File: config.mk
export PLATFORM = asap7
export DESIGN_NAME = debounce_timer_bank_flat
export DESIGN_NICKNAME = d
export VERILOG_FILES = /design/src/rtl/debounce_timer_bank_if.sv /design/src/rtl/debounce_timer_bank.sv /design/src/flat_wrapper.sv
export SDC_FILE = /design/constraint.sdc
export NUM_CORES = 1
export LEC_CHECK = 0
export ABC_AREA = 1
export BUFFER_PORTS_ARGS = -buffer_cell BUFx2_ASAP7_75t_R
export CORE_ASPECT_RATIO = 0.8
export CORE_MARGIN = 1.5
export CORE_UTILIZATION = 35
export CORNER = BC
export CTS_BUF_LIST = BUFx4_ASAP7_75t_R BUFx8_ASAP7_75t_R BUFx16f_ASAP7_75t_R
export CTS_CLUSTER_SIZE = 20
export DETAILED_ROUTE_END_ITERATION = 12
export PLACE_DENSITY_LB_ADDON = 0.12
export REMOVE_ABC_BUFFERS = 1
export SLEW_MARGIN = 30
export SYNTH_ARGS = -nofsm -noshare
export SYNTH_HDL_FRONTEND = slang
export SYNTH_SLANG_ARGS = --single-unit
export TNS_END_PERCENT = 50
File: constraint.sdc
# times in ps, capacitances in fF
create_clock -name clk -period 280 [get_ports clk]
set_clock_uncertainty 20 [all_clocks]
set_input_delay 28 -clock clk [delete_from_list [all_inputs] [get_ports clk]]
set_output_delay 28 -clock clk [all_outputs]
set_load 10 [all_outputs]
File: src/rtl/debounce_timer_bank_if.sv
// debounce_timer_bank_if: channel timer and threshold-config signals between debouncer FSMs and the shared timer bank.
interface debounce_timer_bank_if #(
    parameter int N_CH   = 4,
    parameter int TICK_W = 8
);
    logic [N_CH-1:0]   timer_reset;
    logic [N_CH-1:0]   timer_done;
    logic              cfg_valid;
    logic [TICK_W-1:0] cfg_hold;
    logic              cfg_ready;
    logic              cfg_applied;
    logic [TICK_W-1:0] hold_active;

    modport master (
        output timer_reset, cfg_valid, cfg_hold,
        input  timer_done, cfg_ready, cfg_applied, hold_active
    );

    modport slave (
        input  timer_reset, cfg_valid, cfg_hold,
        output timer_done, cfg_ready, cfg_applied, hold_active
    );
endinterface

File: src/rtl/debounce_timer_bank.sv
// debounce_timer_bank: one shared prescaler plus saturating per-channel tick counters, with a hold threshold swapped only while all channels idle.
// Define DBT_PRESCALE_EN for the PRESCALE-cycle tick; otherwise counts advance every clock.
module debounce_timer_bank #(
`ifdef DBT_PRESCALE_EN
    parameter int PRESCALE     = 1000,
`endif
    parameter int N_CH         = 4,
    parameter int TICK_W       = 8,
    parameter int HOLD_DEFAULT = 10
) (
    input logic                  clk,
    input logic                  reset_n,
    debounce_timer_bank_if.slave bus
);
    typedef enum logic [1:0] {IDLE, PEND, APPLY} state_t;

    state_t            r_state, w_next;
    logic [TICK_W-1:0] r_count [N_CH];
    logic [TICK_W-1:0] r_hold, r_pend;
    logic              w_tick;

`ifdef DBT_PRESCALE_EN
    localparam int PW = $clog2(PRESCALE);
    logic [PW-1:0] r_pre;

    // free-running: channel activity never realigns the tick phase
    assign w_tick = r_pre == PW'(PRESCALE - 1);

    always_ff @(posedge clk or negedge reset_n) begin
        if (!reset_n) r_pre <= '0;
        else          r_pre <= w_tick ? '0 : r_pre + 1'b1;
    end
`else
    assign w_tick = 1'b1;
`endif

    always_ff @(posedge clk or negedge reset_n) begin
        if (!reset_n) begin
            for (int i = 0; i < N_CH; i++) r_count[i] <= '0;
        end else begin
            for (int i = 0; i < N_CH; i++) begin
                if (bus.timer_reset[i])                  r_count[i] <= '0;
                else if (w_tick && r_count[i] < r_hold) r_count[i] <= r_count[i] + 1'b1;
            end
        end
    end

    always_comb begin
        bus.timer_done = '0;
        for (int i = 0; i < N_CH; i++) bus.timer_done[i] = r_count[i] >= r_hold;
    end

    always_ff @(posedge clk or negedge reset_n) begin
        if (!reset_n) begin
            r_state <= IDLE;
            r_hold  <= TICK_W'(HOLD_DEFAULT);
            r_pend  <= '0;
        end else begin
            r_state <= w_next;
            if (r_state == IDLE && bus.cfg_valid) r_pend <= bus.cfg_hold;
            if (r_state == APPLY)                 r_hold <= r_pend;
        end
    end

    // the swap waits for every channel to be idle so no timing in flight sees a threshold change
    always_comb begin
        w_next = IDLE;
        case (r_state)
            IDLE:    w_next = bus.cfg_valid ? PEND : IDLE;
            PEND:    w_next = &bus.timer_reset ? APPLY : PEND;
            default: w_next = IDLE;
        endcase
        bus.cfg_ready   = r_state == IDLE;
        bus.cfg_applied = r_state == APPLY;
    end

    assign bus.hold_active = r_hold;
endmodule

File: src/flat_wrapper.sv
// flat-port wrapper written by rule: the top's interface ports become plain ports
module debounce_timer_bank_flat 
#(

    parameter int N_CH         = 4,
    parameter int TICK_W       = 8,
    parameter int HOLD_DEFAULT = 10
)
  (clk, reset_n, bus_timer_reset, bus_cfg_valid, bus_cfg_hold, bus_timer_done, bus_cfg_ready, bus_cfg_applied, bus_hold_active);
  debounce_timer_bank_if #(.N_CH(N_CH), .TICK_W(TICK_W)) bus_i ();
  input logic clk;
  input logic reset_n;
  input wire logic [$bits(bus_i.timer_reset)-1:0] bus_timer_reset;
  input wire logic [$bits(bus_i.cfg_valid)-1:0] bus_cfg_valid;
  input wire logic [$bits(bus_i.cfg_hold)-1:0] bus_cfg_hold;
  output wire logic [$bits(bus_i.timer_done)-1:0] bus_timer_done;
  output wire logic [$bits(bus_i.cfg_ready)-1:0] bus_cfg_ready;
  output wire logic [$bits(bus_i.cfg_applied)-1:0] bus_cfg_applied;
  output wire logic [$bits(bus_i.hold_active)-1:0] bus_hold_active;
  assign bus_i.timer_reset = bus_timer_reset;
  assign bus_i.cfg_valid = bus_cfg_valid;
  assign bus_i.cfg_hold = bus_cfg_hold;
  assign bus_timer_done = bus_i.timer_done;
  assign bus_cfg_ready = bus_i.cfg_ready;
  assign bus_cfg_applied = bus_i.cfg_applied;
  assign bus_hold_active = bus_i.hold_active;
  debounce_timer_bank #(.N_CH(N_CH), .TICK_W(TICK_W), .HOLD_DEFAULT(HOLD_DEFAULT)) u_core (.clk(clk), .reset_n(reset_n), .bus(bus_i));
endmodule
# Word-level counts from Yosys, hierarchy flattened
# Index checks and enable logic that the tools add are counted.
[op_classes] add_sub_neg=4 n_lt_le_gt_ge=8 eq_ne=2 n_mux=11 reduce_logical=7
[op_table] cell="$mux 8" n=8
[op_table] cell="$add 8x1->8 const B" n=4
[op_table] cell="$ge 8x8->1" n=4
[op_table] cell="$lt 8x8->1" n=4
[op_table] cell="$reduce_bool 2->1" n=4
[op_table] cell="$pmux 2 s2" n=1
[op_table] cell="$reduce_and 4->1" n=1
[op_table] cell="$eq 2x1->1 const B" n=1
[op_table] cell="$eq 2x2->1 const B" n=1
[op_table] cell="$logic_not 2->1" n=1
[op_table] cell="$mux 2" n=1
[op_table] cell="$logic_and 1x1->1" n=1
[op_table] cell="$mux 1" n=1
[totals] reg_bits=50 out_inout_bits=14 word_cells=39

# Logic depth before layout (Yosys ltp)
# Gate-level depths: netlist of the first run.
[logic_depth] depth_word=3 ltp_mapped=10

# Least setup slack after synthesis of the first run
# Ideal clock, no wire load.
[synth_path] path_type="register to register" start="register u_core.r_count[29] (netlist bit)" end="register u_core.r_count[24] (netlist bit)" arrival_time_ps=178.2 t_required_ps=245.0 slack_ps=66.8 stages_incl_launch_ff=10 synth_period_minus_slack_ps=213.2 path_cell_list="DFFASRHQNx1 INVx2 NAND2x2 NAND2x1 NOR2x1 NAND2x1 INVx2 AOI21x1 NOR2x1 NOR2x1"
[synth_via] elab_chain_cells=2
[synth_rtl] element="start: declaration" line_no="debounce_timer_bank.sv:18" text="logic [TICK_W-1:0] r_count [N_CH];"
[synth_rtl] element="start signal: indexed assignment" line_no="debounce_timer_bank.sv:42" text="if (bus.timer_reset[i]) r_count[i] <= '0;"
[synth_rtl] element="$lt 8x8->1" line_no="debounce_timer_bank.sv:43" text="else if (w_tick && r_count[i] < r_hold) r_count[i] <= r_count[i] + 1'b1;"
[synth_rtl] element="$reduce_bool 2->1 (no line)"
# No other way between the ends.
# A chain may end at the register's enable or synchronous reset.

# Worst setup path after layout of the first run
[layout_path] start="register u_core.r_hold[7], in the netlist u_core.bus.hold_active[7]" end="output port bus_timer_done[0]"
[layout_via] elab_chain_cells=1
[layout_rtl] element="start: declaration" line_no="debounce_timer_bank.sv:19" text="logic [TICK_W-1:0] r_hold, r_pend;"
[layout_rtl] element="start signal: assignment" line_no="debounce_timer_bank.sv:56" text="r_hold <= TICK_W'(HOLD_DEFAULT);"
[layout_rtl] element="start signal: assignment" line_no="debounce_timer_bank.sv:61" text="if (r_state == APPLY) r_hold <= r_pend;"
[layout_rtl] element="$ge 8x8->1" line_no="debounce_timer_bank.sv:50" text="for (int i = 0; i < N_CH; i++) bus.timer_done[i] = r_count[i] >= r_hold;"
[layout_rtl] element="end: declaration" line_no="flat_wrapper.sv:16" text="output wire logic [$bits(bus_i.timer_done)-1:0] bus_timer_done;"
# No other way between the ends.

==> results by group, run 1 <==
GRT
  • Vias in the first global route: 3909
  • Largest net degree at the start of global routing: 20
  • Tot GR Track Use: 0.0590
  • First-pass GRT wire length: 1.91 mm
  • Congestion Overflow GR: 0

Logic synthesis
  • Top-area cell type share of the netlist area: 0.323
  • Largest family of logic cells by synthesized area: simple AND/OR/NAND/NOR gates
  • Syn avg cell area: between 0.1 and 0.15 um2
  • Post-Synthesis Cells: 470
  • Post-Synthesis Cell Area: 58.6 um2
  • Netlist cell types: 27
  • Register area share after synthesis: 0.323
  • XOR/XNOR Fraction of Synth Area: 0.0656
  • Area leader, netlist: DFFASRHQNx1
  • Ranking of synthesized cells by area: DFFASRHQNx1, NOR2x1, NAND2x1
  • FF+latch count, synth: 50
  • Adder-Cell Fraction of Synth Area: 0
  • Simple-gate share of the synthesized area: 0.297
  • Post-synthesis compound-gate area fraction: 0.204
  • YS warnings: 1

Timing
  • Slew @ Worst Pin: 111 ps
  • Max-slew headroom: 0.652
  • Unrepaired setup endpoints after global routing: false
  • Setup-failing EPs final: 0
  • Final worst slack: around 9.2 ps
  • Max-slew violations: 0
  • Fmax: 3.69 GHz
  • Final cycle utilization of the critical path: 0.967
  • Post-layout min period: between 200 and 300 ps
  • Final hold violation count: 0

Critical path
  • WP buf/inv: 2
  • CP cell instances: BUFx4f > XOR2x2 > NOR2x2 > NAND2x1 > OAI21x1 > BUFx2
  • Critical Path Source: u_core.bus.hold_active[7]$_DFFE_PN0P_
  • Worst r2r src: u_core.bus.hold_active[7]$_DFFE_PN0P_
  • R2R depth: 10
  • Crit path kind: flip-flop to output pin
  • Levels on crit path: 6
  • Largest delay contributor family on the critical path: buffers and inverters
  • Worst path required time: 232 ps
  • Critical Path Sink Type: output pin
  • Largest stage delay on the critical path: 44 ps
  • Slowest cell on crit path: DFFASRHQNx1
  • CP Launch Type: flip-flop
  • WP data arrival: 223 ps
  • Max FO, Critical Path: 14

Clock network
  • CTS tree: done
  • CTS Sinks: 50
  • Htree depth: 2
  • Clock buffer depth: 2
  • CTS root buf: BUFx4
  • CTS Buf Count: 5
  • Reg clk slew, reported paths: 25 ps
  • Clock latency on the worst-skew pair: 47 ps

Routing
  • Post-DRT Antenna Nets: 0
  • # DRC: 0
  • Detailed-route via count: 4148
  • Avg WL per Cell: 1.71 um
  • WL M2: 532 um
  • Via density: 6.05
  • M4 WL: 75 um
  • Iter 0 DRT Violations: 60
  • M3 routed WL: 546 um
  • Drt first pass iters: 2
  • Final wirelength: 1.17 mm

Power and ir drop
  • Leak pwr: 37.5 nW
  • Worst VDD drop: between 6 and 7 mV
  • PD cells: about 25000 mW/mm2

Floorplan
  • Die H: 14.6 um
  • Die area: 255 um2
  • Initial core utilization: 0.359
  • Width of the die: between 15 and 20 um
  • Row count: 42
  • I/O pins: 29
  • Core area: 164 um2

Final layout
  • Filler cells: 866
  • Share of layout cells above drive strength 1: 0.239
  • ANT cells: 0
  • Commonest non-fill, non-tap cell in the layout: NOR2x1
  • Most frequent cells in the layout: NOR2x1, INVx1, BUFx2
  • Fin area: 69.5 um2
  • Area growth syn-to-layout: 18.6%
  • Final #Nets: 616

Placed design
  • Buffers on Ports: 28
  • GPL Wtd Cong: roughly 0.54
  • Post-DP Area: about 64 um2
  • HPWL after detailed placement: around 880 um
  • Worst slack, placed: roughly 35 ps

Job
  • Max cap viols: 0

Status
  • Outcome: completed

Worst hold path
  • HP Class: input port to asynchronous set/reset pin
[repair_timing]
action                                  CTS  global route
setup buffers                             7             6
endpoints found under the hold margin    60             0
gates resized for setup                   7             1
hold buffers                             40             0
endpoints found under the setup margin    3             3
pin swaps                                 1             0
[sequential cells by signal, summed over array words and instances (netlist names)]
register                flops
u_core.r_pend               8
u_core.bus.hold_active      8
u_core.r_state              2
u_core.r_count             32
[Yosys cell counts (all sizes together)]
library cell	count
AND2	6
AND3	11
AND4	1
AO21	18
AOI21	44
BUF	18
DFFASRHQN	50
INV	90
NAND2	68
NAND3	12
NOR2	82
NOR3	1
OA21	1
OAI21	44
TIEHI	1
XNOR2	9
XOR2	14
[logic make-up (layout without fill, tap and decap cells)]
group,after synthesis,count (layout)
compound gates,107,107
xor+xnor,23,23
flops,50,50
buf+inv,108,191
simple gates,181,181
other cells,1,50
[layer usage]
metal  vias to the layer above  GRT usage  part of all wire
M6                           0          0                 0
M1                        1628          -                 -
M3                         158      0.112              0.47
M5                           0     0.0120             0.015
M4                          18     0.0155             0.064
M2                        2344      0.148              0.45
M7                           -          0                 0
[final timing paths]
kind / to / slack (ps)
max: bus_timer_done[0] / 9
max reg2reg: u_core.r_count[15]$_DFFE_PN0P_ / 33
max in group asynchronous: u_core.r_pend[5]$_DFFE_PN0P_ / 178
min reg2reg: u_core.r_count[16]$_DFFE_PN0P_ / 33
min: u_core.r_count[11]$_DFFE_PN0P_ / 2
min in group clk: u_core.r_state[1]$_DFF_PN0_ / 3
[worst reg2reg max path, delay by kind of cell (launching register included)]
| family | cells | stage delay (ps) |
|---|---|---|
| AOI/OAI and AO/OA | 2 | 42 |
| buffers and inverters | 4 | 56 |
| xor gates and xnor gates | 1 | 31 |
| DFF | 1 | 44 |
| and+or+nand+nor | 3 | 43 |
[layout make-up]
type / instances / area (um2) / area share
clock buffer: 5 / 0.510 / 0.00734
clock inverter: 3 / 0.554 / 0.00797
inverter: 90 / 4.21 / 0.0606
multi-input combinational: 311 / 33.2 / 0.478
sequential: 50 / 19.0 / 0.273
tap: 84 / 2.45 / 0.0352
tie: 50 / 2.19 / 0.0315
timing repair buffer: 93 / 7.44 / 0.107
[power by group]
group | switching [mW] | internal [mW]
Combinational | 0.794 | 0.448
Clock | 0.114 | 0.0544
Sequential | 0.0657 | 0.294
[stage by stage]
stage	util	std cells	total power, mW	hold slack [ps]	TNS [ps]
2_1_floorplan	-	501	1.30	-17.8	-59.4
3_3_place_gp	0.392	625	1.51	19.0	0
3_5_place_dp	0.392	625	1.51	19.0	0
4_1_cts	0.422	680	1.77	0.430	0
5_1_grt	0.425	686	1.85	0.00536	0
6_report	0.425	686	1.77	1.65	0
Note: power is estimated with default switching activity, not from simulation.
==> run 2: changes to the inputs <==
Settings changed: CORE_MARGIN 1.5 to 1.
==> results by group, run 2 (synthesis gave the netlist of run 1 again) <==
Routing
  • Iter 0 DRT Violations: 63 (was 60)
  • Via density: 5.79 (was 6.05)
  • Post-DRT Antenna Nets: 0 (unchanged)
  • Detailed-route via count: 3983 (was 4148)
  • M3 routed WL: 540 um (was 546 um)
  • WL M2: 519 um (was 532 um)
  • M4 WL: 64 um (was 75 um)
  • Final wirelength: 1.14 mm (was 1.17 mm)
  • Avg WL per Cell: 1.66 um (was 1.71 um)
  • Drt first pass iters: 4 (was 2)
  • # DRC: 0 (unchanged)

Critical path
  • Max FO, Critical Path: 7 (was 14)
  • Largest delay contributor family on the critical path: buffers and inverters (unchanged)
  • WP buf/inv: 3 (was 2)
  • CP cell instances: BUFx4f > XNOR2x1 > NAND2x1 > INVx2 > AOI21x1 > OAI21x1 > BUFx2 (was BUFx4f > XOR2x2 > NOR2x2 > NAND2x1 > OAI21x1 > BUFx2)
  • Critical Path Sink Type: output pin (unchanged)
  • Largest stage delay on the critical path: 54 ps (was 44 ps)
  • WP data arrival: 222 ps (was 223 ps)
  • Crit path kind: flip-flop to output pin (unchanged)
  • CP Launch Type: flip-flop (unchanged)
  • Slowest cell on crit path: DFFASRHQNx1 (unchanged)
  • Worst path required time: 232 ps (about the same)

Clock network
  • Clock latency on the worst-skew pair: 46 ps (was 47 ps)
  • CTS tree: done (unchanged)
  • Reg clk slew, reported paths: 24 ps (was 25 ps)
  • CTS Sinks: 50 (unchanged)
  • CTS Buf Count: 5 (unchanged)
  • Clock buffer depth: 2 (unchanged)
  • CTS root buf: BUFx4 (unchanged)
  • Htree depth: 2 (unchanged)

Worst hold path
  • HP Class: input port to flip-flop (was input port to asynchronous set/reset pin)

Timing
  • Post-layout min period: 270 ps (was 271 ps)
  • Setup TNS: 0 ps (unchanged)
  • Final cycle utilization of the critical path: 0.963 (was 0.967)
  • Max-slew headroom: 0.651 (was 0.652)
  • Max-slew violations: 0 (unchanged)
  • Fmax: 3.71 GHz (was 3.69 GHz)
  • Setup-failing EPs final: 0 (unchanged)
  • Unrepaired setup endpoints after global routing: false (unchanged)
  • Slew @ Worst Pin: 112 ps (was 111 ps)
  • Final worst slack: 10.5 ps (was 9.24 ps)
  • Final hold violation count: 0 (unchanged)

Power and ir drop
  • P_sw: 0.963 mW (was 0.974 mW)
  • Clock power share: 0.088 (was 0.095)
  • Switching share of power: 0.545 (was 0.550)
  • Pint: 0.805 mW (was 0.796 mW)
  • Leak pwr: 37.2 nW (was 37.5 nW)
  • Worst VDD drop: 6.29 mV (was 6.72 mV)
  • PD cells: 25500 mW/mm2 (about the same)
  • Combinational share of power: 0.708 (was 0.702)
  • Seq pwr share: 0.205 (was 0.203)

Final layout
  • Area growth syn-to-layout: 18.4% (was 18.6%)
  • Share of layout cells above drive strength 1: 0.242 (was 0.239)
  • Final Non-Filler Cells: 688 (was 686)
  • ANT cells: 0 (unchanged)
  • Commonest non-fill, non-tap cell in the layout: NOR2x1 (unchanged)
  • Final core occ: 0.425 (about the same)
  • Most frequent cells in the layout: NOR2x1, INVx1, BUFx2 (unchanged)
  • Final #Nets: 618 (was 616)
  • Filler cells: 883 (was 866)
  • Max reg flops: 32 (unchanged)
  • Largest Register: u_core.r_count (unchanged)

Floorplan
  • Die H: 13.6 um (was 14.6 um)
  • Die area: 224 um2 (was 255 um2)
  • Initial core utilization: 0.359 (unchanged)
  • Width of the die: 16.5 um (was 17.5 um)
  • Core area: 164 um2 (unchanged)
  • Row count: 42 (unchanged)
  • I/O pins: 29 (unchanged)

Placed design
  • Worst slack, placed: 37.0 ps (was 34.9 ps)
  • Buffers on Ports: 28 (unchanged)
  • GPL Wtd Cong: 0.549 (was 0.539)
  • HPWL after detailed placement: 865 um (was 876 um)
  • Cells after DPL: 626 (was 625)

GRT
  • Largest net degree at the start of global routing: 21 (was 20)
  • Vias in the first global route: 3765 (was 3909)
  • Top Usage Layer GRT: M2 (unchanged)
  • M3 usage: 0.128 (was 0.112)
  • Congestion Overflow GR: 0 (unchanged)
  • Tot GR Track Use: 0.0668 (was 0.0590)
  • First-pass GRT wire length: 1.87 mm (was 1.91 mm)
  • Grt M4 use: 0.0186 (was 0.0155)
  • M2 usage: 0.167 (was 0.148)

Job
  • Max cap viols: 0 (unchanged)

Status
  • Outcome: completed (unchanged)
## run 2: cell count changes in the layout (fill, tap and decap cells not counted)
cell / change
BUFx3: +6
BUFx6f: -4
CKINVDCx5p33: +1
CKINVDCx6p67: -1
INVx3: +1
INVx5: -1
## run 2: worst paths after layout
path	cells after the start	to	start	slack [ps]
min in group asynchronous	4	u_core.r_state[1]$_DFF_PN0_	reset_n	4
min reg2reg	1	u_core.r_count[31]$_DFFE_PN0P_	u_core.r_count[31]$_DFFE_PN0P_	32
max	7	bus_timer_done[3]	u_core.bus.hold_active[7]$_DFFE_PN0P_	10
max in group asynchronous	5	u_core.bus.hold_active[0]$_DFFE_PN0P_	reset_n	183
max reg2reg	11	u_core.r_count[23]$_DFFE_PN0P_	u_core.r_count[21]$_DFFE_PN0P_	31
min	5	u_core.r_count[7]$_DFFE_PN0P_	bus_timer_reset[3]	3
## run 2: power by group through the flow
stage          registers (mW)  clock network, mW  logic (mW)
6_report                0.362              0.155        1.25
5_1_grt                 0.368              0.169        1.31
3_3_place_gp            0.389                  0        1.12
3_5_place_dp            0.390                  0        1.12
4_1_cts                 0.368              0.162        1.20
2_1_floorplan           0.418                  0       0.886
## run 2: routing by layer
layer	up-vias	share of wire
M4	16	0.056
M1	1633	-
M6	0	0
M7	-	0
M3	132	0.47
M5	0	0.014
M2	2202	0.46
## run 2: worst register-to-register path, stage delays in order, from the launching register on
cell and delay, ps:
DFFASRHQNx1 60, INVx2 22, NAND2x1 15, OAI21x1 11
AOI21x1 11, OAI21x1 18, BUFx3 20, BUFx3 17
INVx1 13, NAND2x1 9, AOI21x1 9, BUFx2 14
## run 2: cell type report
cell class                 count  area [um2]  area share
clock buffer                   5       0.510     0.00735
clock inverter                 3       0.496     0.00714
inverter                      90        4.21      0.0607
multi-input combinational    311        33.2       0.479
sequential                    50        19.0       0.273
tap                           84        2.45      0.0353
tie                           50        2.19      0.0315
timing repair buffer          95        7.38       0.106
## run 2: what timing repair did
| item | CTS | global route |
|---|---|---|
| setup endpoints to repair | 3 | 4 |
| setup buffers | 6 | 8 |
| hold endpoints to repair | 52 | 0 |
| hold buffers | 40 | 0 |
| gates resized for setup | 1 | 2 |
| pin swaps | 0 | 1 |
| cloned | 0 | 0 |
## run 2: per-stage QoR
step                hold WS, ps  cell area [um2]  total power [mW]
global route               1.71             69.4              1.85
finish                     2.73             69.4              1.77
detailed placement         18.2             64.2              1.51
CTS                       0.666             68.7              1.73
global placement           18.0             64.2              1.51
floorplan                 -17.8             58.6              1.30
==> run 3: changes to the inputs <==
Clock period 280 ps to 340 ps, I/O delays scaled along.
==> results by group, run 3 (synthesis gave the netlist of run 1 again) <==
Status
  • Outcome: completed (unchanged)

Timing
  • Post-layout min period: 321 ps
  • Slew @ Worst Pin: 188 ps (was 112 ps)
  • Final hold violation count: 0 (unchanged)
  • Final worst slack: 19.1 ps (was 10.5 ps)
  • Fin Hold WS: 1.34 ps (was 2.73 ps)
  • Max-slew violations: 0 (unchanged)
  • Fmax: 3.12 GHz
  • Setup-failing EPs final: 0 (unchanged)
  • Setup TNS: 0 ps (unchanged)
  • Unrepaired setup endpoints after global routing: false (unchanged)
  • Max-slew headroom: 0.411 (was 0.651)
  • Final cycle utilization of the critical path: 0.944

Floorplan
  • Initial core utilization: 0.359 (unchanged)
  • Core area: 164 um2 (unchanged)
  • Width of the die: 16.5 um (unchanged)
  • Row count: 42 (unchanged)
  • I/O pins: 29 (unchanged)
  • Die area: 224 um2 (unchanged)
  • Die H: 13.6 um (unchanged)

GRT
  • First-pass GRT wire length: 1.80 mm (was 1.87 mm)
  • M3 usage: 0.126 (was 0.128)
  • M2 usage: 0.154 (was 0.167)
  • Vias in the first global route: 3694 (was 3765)
  • Congestion Overflow GR: 0 (unchanged)
  • Grt M4 use: 0.0189 (was 0.0186)
  • Tot GR Track Use: 0.0639 (was 0.0668)
  • Top Usage Layer GRT: M2 (unchanged)
  • Largest net degree at the start of global routing: 51 (was 21)

Placed design
  • Worst slack, placed: 71.3 ps (was 37.0 ps)
  • GPL Wtd Cong: 0.531 (was 0.549)
  • Cells after DPL: 616 (was 626)
  • HPWL after detailed placement: 810 um (was 865 um)
  • Buffers on Ports: 28 (unchanged)

Clock network
  • CTS root buf: BUFx4 (unchanged)
  • CTS tree: done (unchanged)
  • Htree depth: 2 (unchanged)
  • PostCTS Resize Cnt: 0 (was 1)
  • Clock latency on the worst-skew pair: 47 ps (was 46 ps)
  • CTS Sinks: 50 (unchanged)
  • Reg clk slew, reported paths: 25 ps (was 24 ps)
  • CTS Buf Count: 5 (unchanged)
  • Clock buffer depth: 2 (unchanged)

Worst hold path
  • Hold endpoint: u_core.r_count[22]$_DFFE_PN0P_ (was u_core.r_count[7]$_DFFE_PN0P_)
  • HP Class: input port to flip-flop (unchanged)
  • Hold Path Stages: 5 (unchanged)
  • Worst hold start: bus_timer_reset[1] (was bus_timer_reset[3])

Power and ir drop
  • P_sw: 0.774 mW (was 0.963 mW)
  • Worst VDD drop: 4.73 mV (was 6.29 mV)
  • Total power: 1.36 mW (was 1.77 mW)
  • PD cells: 20100 mW/mm2 (was 25500 mW/mm2)
  • Seq pwr share: 0.252 (was 0.205)
  • Leak pwr: 34.7 nW (was 37.2 nW)
  • Switching share of power: 0.571 (was 0.545)
  • Pint: 0.581 mW (was 0.805 mW)
  • Clock power share: 0.099 (was 0.088)
  • Combinational share of power: 0.649 (was 0.708)

Critical path
  • Crit path kind: flip-flop to output pin (unchanged)
  • Worst r2r src: u_core.bus.hold_active[3]$_DFFE_PN1P_ (was u_core.r_count[21]$_DFFE_PN0P_)
  • R2r endpoint: u_core.r_count[23]$_DFFE_PN0P_ (unchanged)
  • Worst path required time: 286 ps (was 232 ps)
  • R2R depth: 9 (was 11)
  • Max FO, Critical Path: 12 (was 7)
  • Critical Path Source: u_core.bus.hold_active[3]$_DFFE_PN1P_ (was u_core.bus.hold_active[7]$_DFFE_PN0P_)
  • CP Launch Type: flip-flop (unchanged)
  • WP data arrival: 267 ps (was 222 ps)
  • Slack of the worst reg-to-reg path: 73 ps (was 31 ps)
  • Critical Path Sink Type: output pin (unchanged)

Final layout
  • Largest Register: u_core.r_count (unchanged)
  • Final Non-Filler Cells: 661 (was 688)
  • Share of layout cells above drive strength 1: 0.206 (was 0.242)
  • ANT cells: 0 (unchanged)
  • Filler cells: 846 (was 883)
  • Max reg flops: 32 (unchanged)
  • Area growth syn-to-layout: 14.7% (was 18.4%)
  • Commonest non-fill, non-tap cell in the layout: NOR2x1 (unchanged)
  • Final #Nets: 591 (was 618)
  • Most frequent cells in the layout: NOR2x1, INVx1, BUFx2 (unchanged)

Routing
  • Detailed-route via count: 3805 (was 3983)
  • Drt first pass iters: 3 (was 4)
  • Post-DRT Antenna Nets: 0 (unchanged)
  • Final wirelength: 1.07 mm (was 1.14 mm)
  • Via density: 5.76 (was 5.79)
  • Iter 0 DRT Violations: 77 (was 63)
  • Avg WL per Cell: 1.62 um (was 1.66 um)
  • # DRC: 0 (unchanged)

Job
  • Max cap viols: 0 (unchanged)
[run 3: worst max-delay path, stage by stage (launching register included)]
cell and delay (ps):
DFFASRHQNx1 87, XNOR2x1 30, NAND2x1 17, INVx1 9, AOI21x1 10, OAI21x1 24
BUFx2 36
[run 3: through the flow]
step                      instance area (um2)   util
after CTS                                67.2  0.411
after floorplan                          58.6      -
after global placement                   63.3  0.387
after global routing                     67.3  0.412
after detailed placement                 63.3  0.387
final                                    67.3  0.412
[run 3: power by group through the flow]
stage / Combinational, mW / Clock (mW) / Sequential [mW]
2_1_floorplan: 0.730 / 0 / 0.344
3_3_place_gp: 0.857 / 0 / 0.349
4_1_cts: 0.888 / 0.138 / 0.344
3_5_place_dp: 0.860 / 0 / 0.349
6_report: 0.880 / 0.134 / 0.342
5_1_grt: 0.924 / 0.144 / 0.349
[run 3: per-layer routing]
metal / wire, um / vias up
M1: - / 1585
M2: 477 / 2100
M3: 520 / 105
M4: 53 / 15
M5: 16 / 0
M6: 0 / 0
M7: 0 / -
[run 3: cell type report]
class,count,area [um2],share of cell area
Sequential cell,50,19.0,0.282
Clock inverter,3,0.744,0.0111
Tap cell,84,2.45,0.0364
Clock buffer,5,0.510,0.00758
Tie cell,50,2.19,0.0325
Timing Repair Buffer,68,5.00,0.0743
Inverter,90,4.21,0.0626
Multi-Input combinational cell,311,33.2,0.494
[run 3: worst max-delay path by stage]
stage | endpoint | slack, ps | cells past startpoint
3_5_place_dp | bus_timer_done[3] | 71 | 6
6_report | bus_timer_done[2] | 19 | 6
5_1_grt | bus_timer_done[2] | 6 | 6
3_3_place_gp | bus_timer_done[2] | 74 | 6
2_1_floorplan | u_core.r_count[17]$_DFFE_PN0P_ | 51 | 7
4_1_cts | bus_timer_done[2] | 17 | 6
[run 3: timing repair]
item / in CTS / in global routing
hold buffers: 36 / 1
endpoints found under the setup margin: 0 / 0
setup buffers: 0 / 0
hold endpoints to repair: 16 / 2
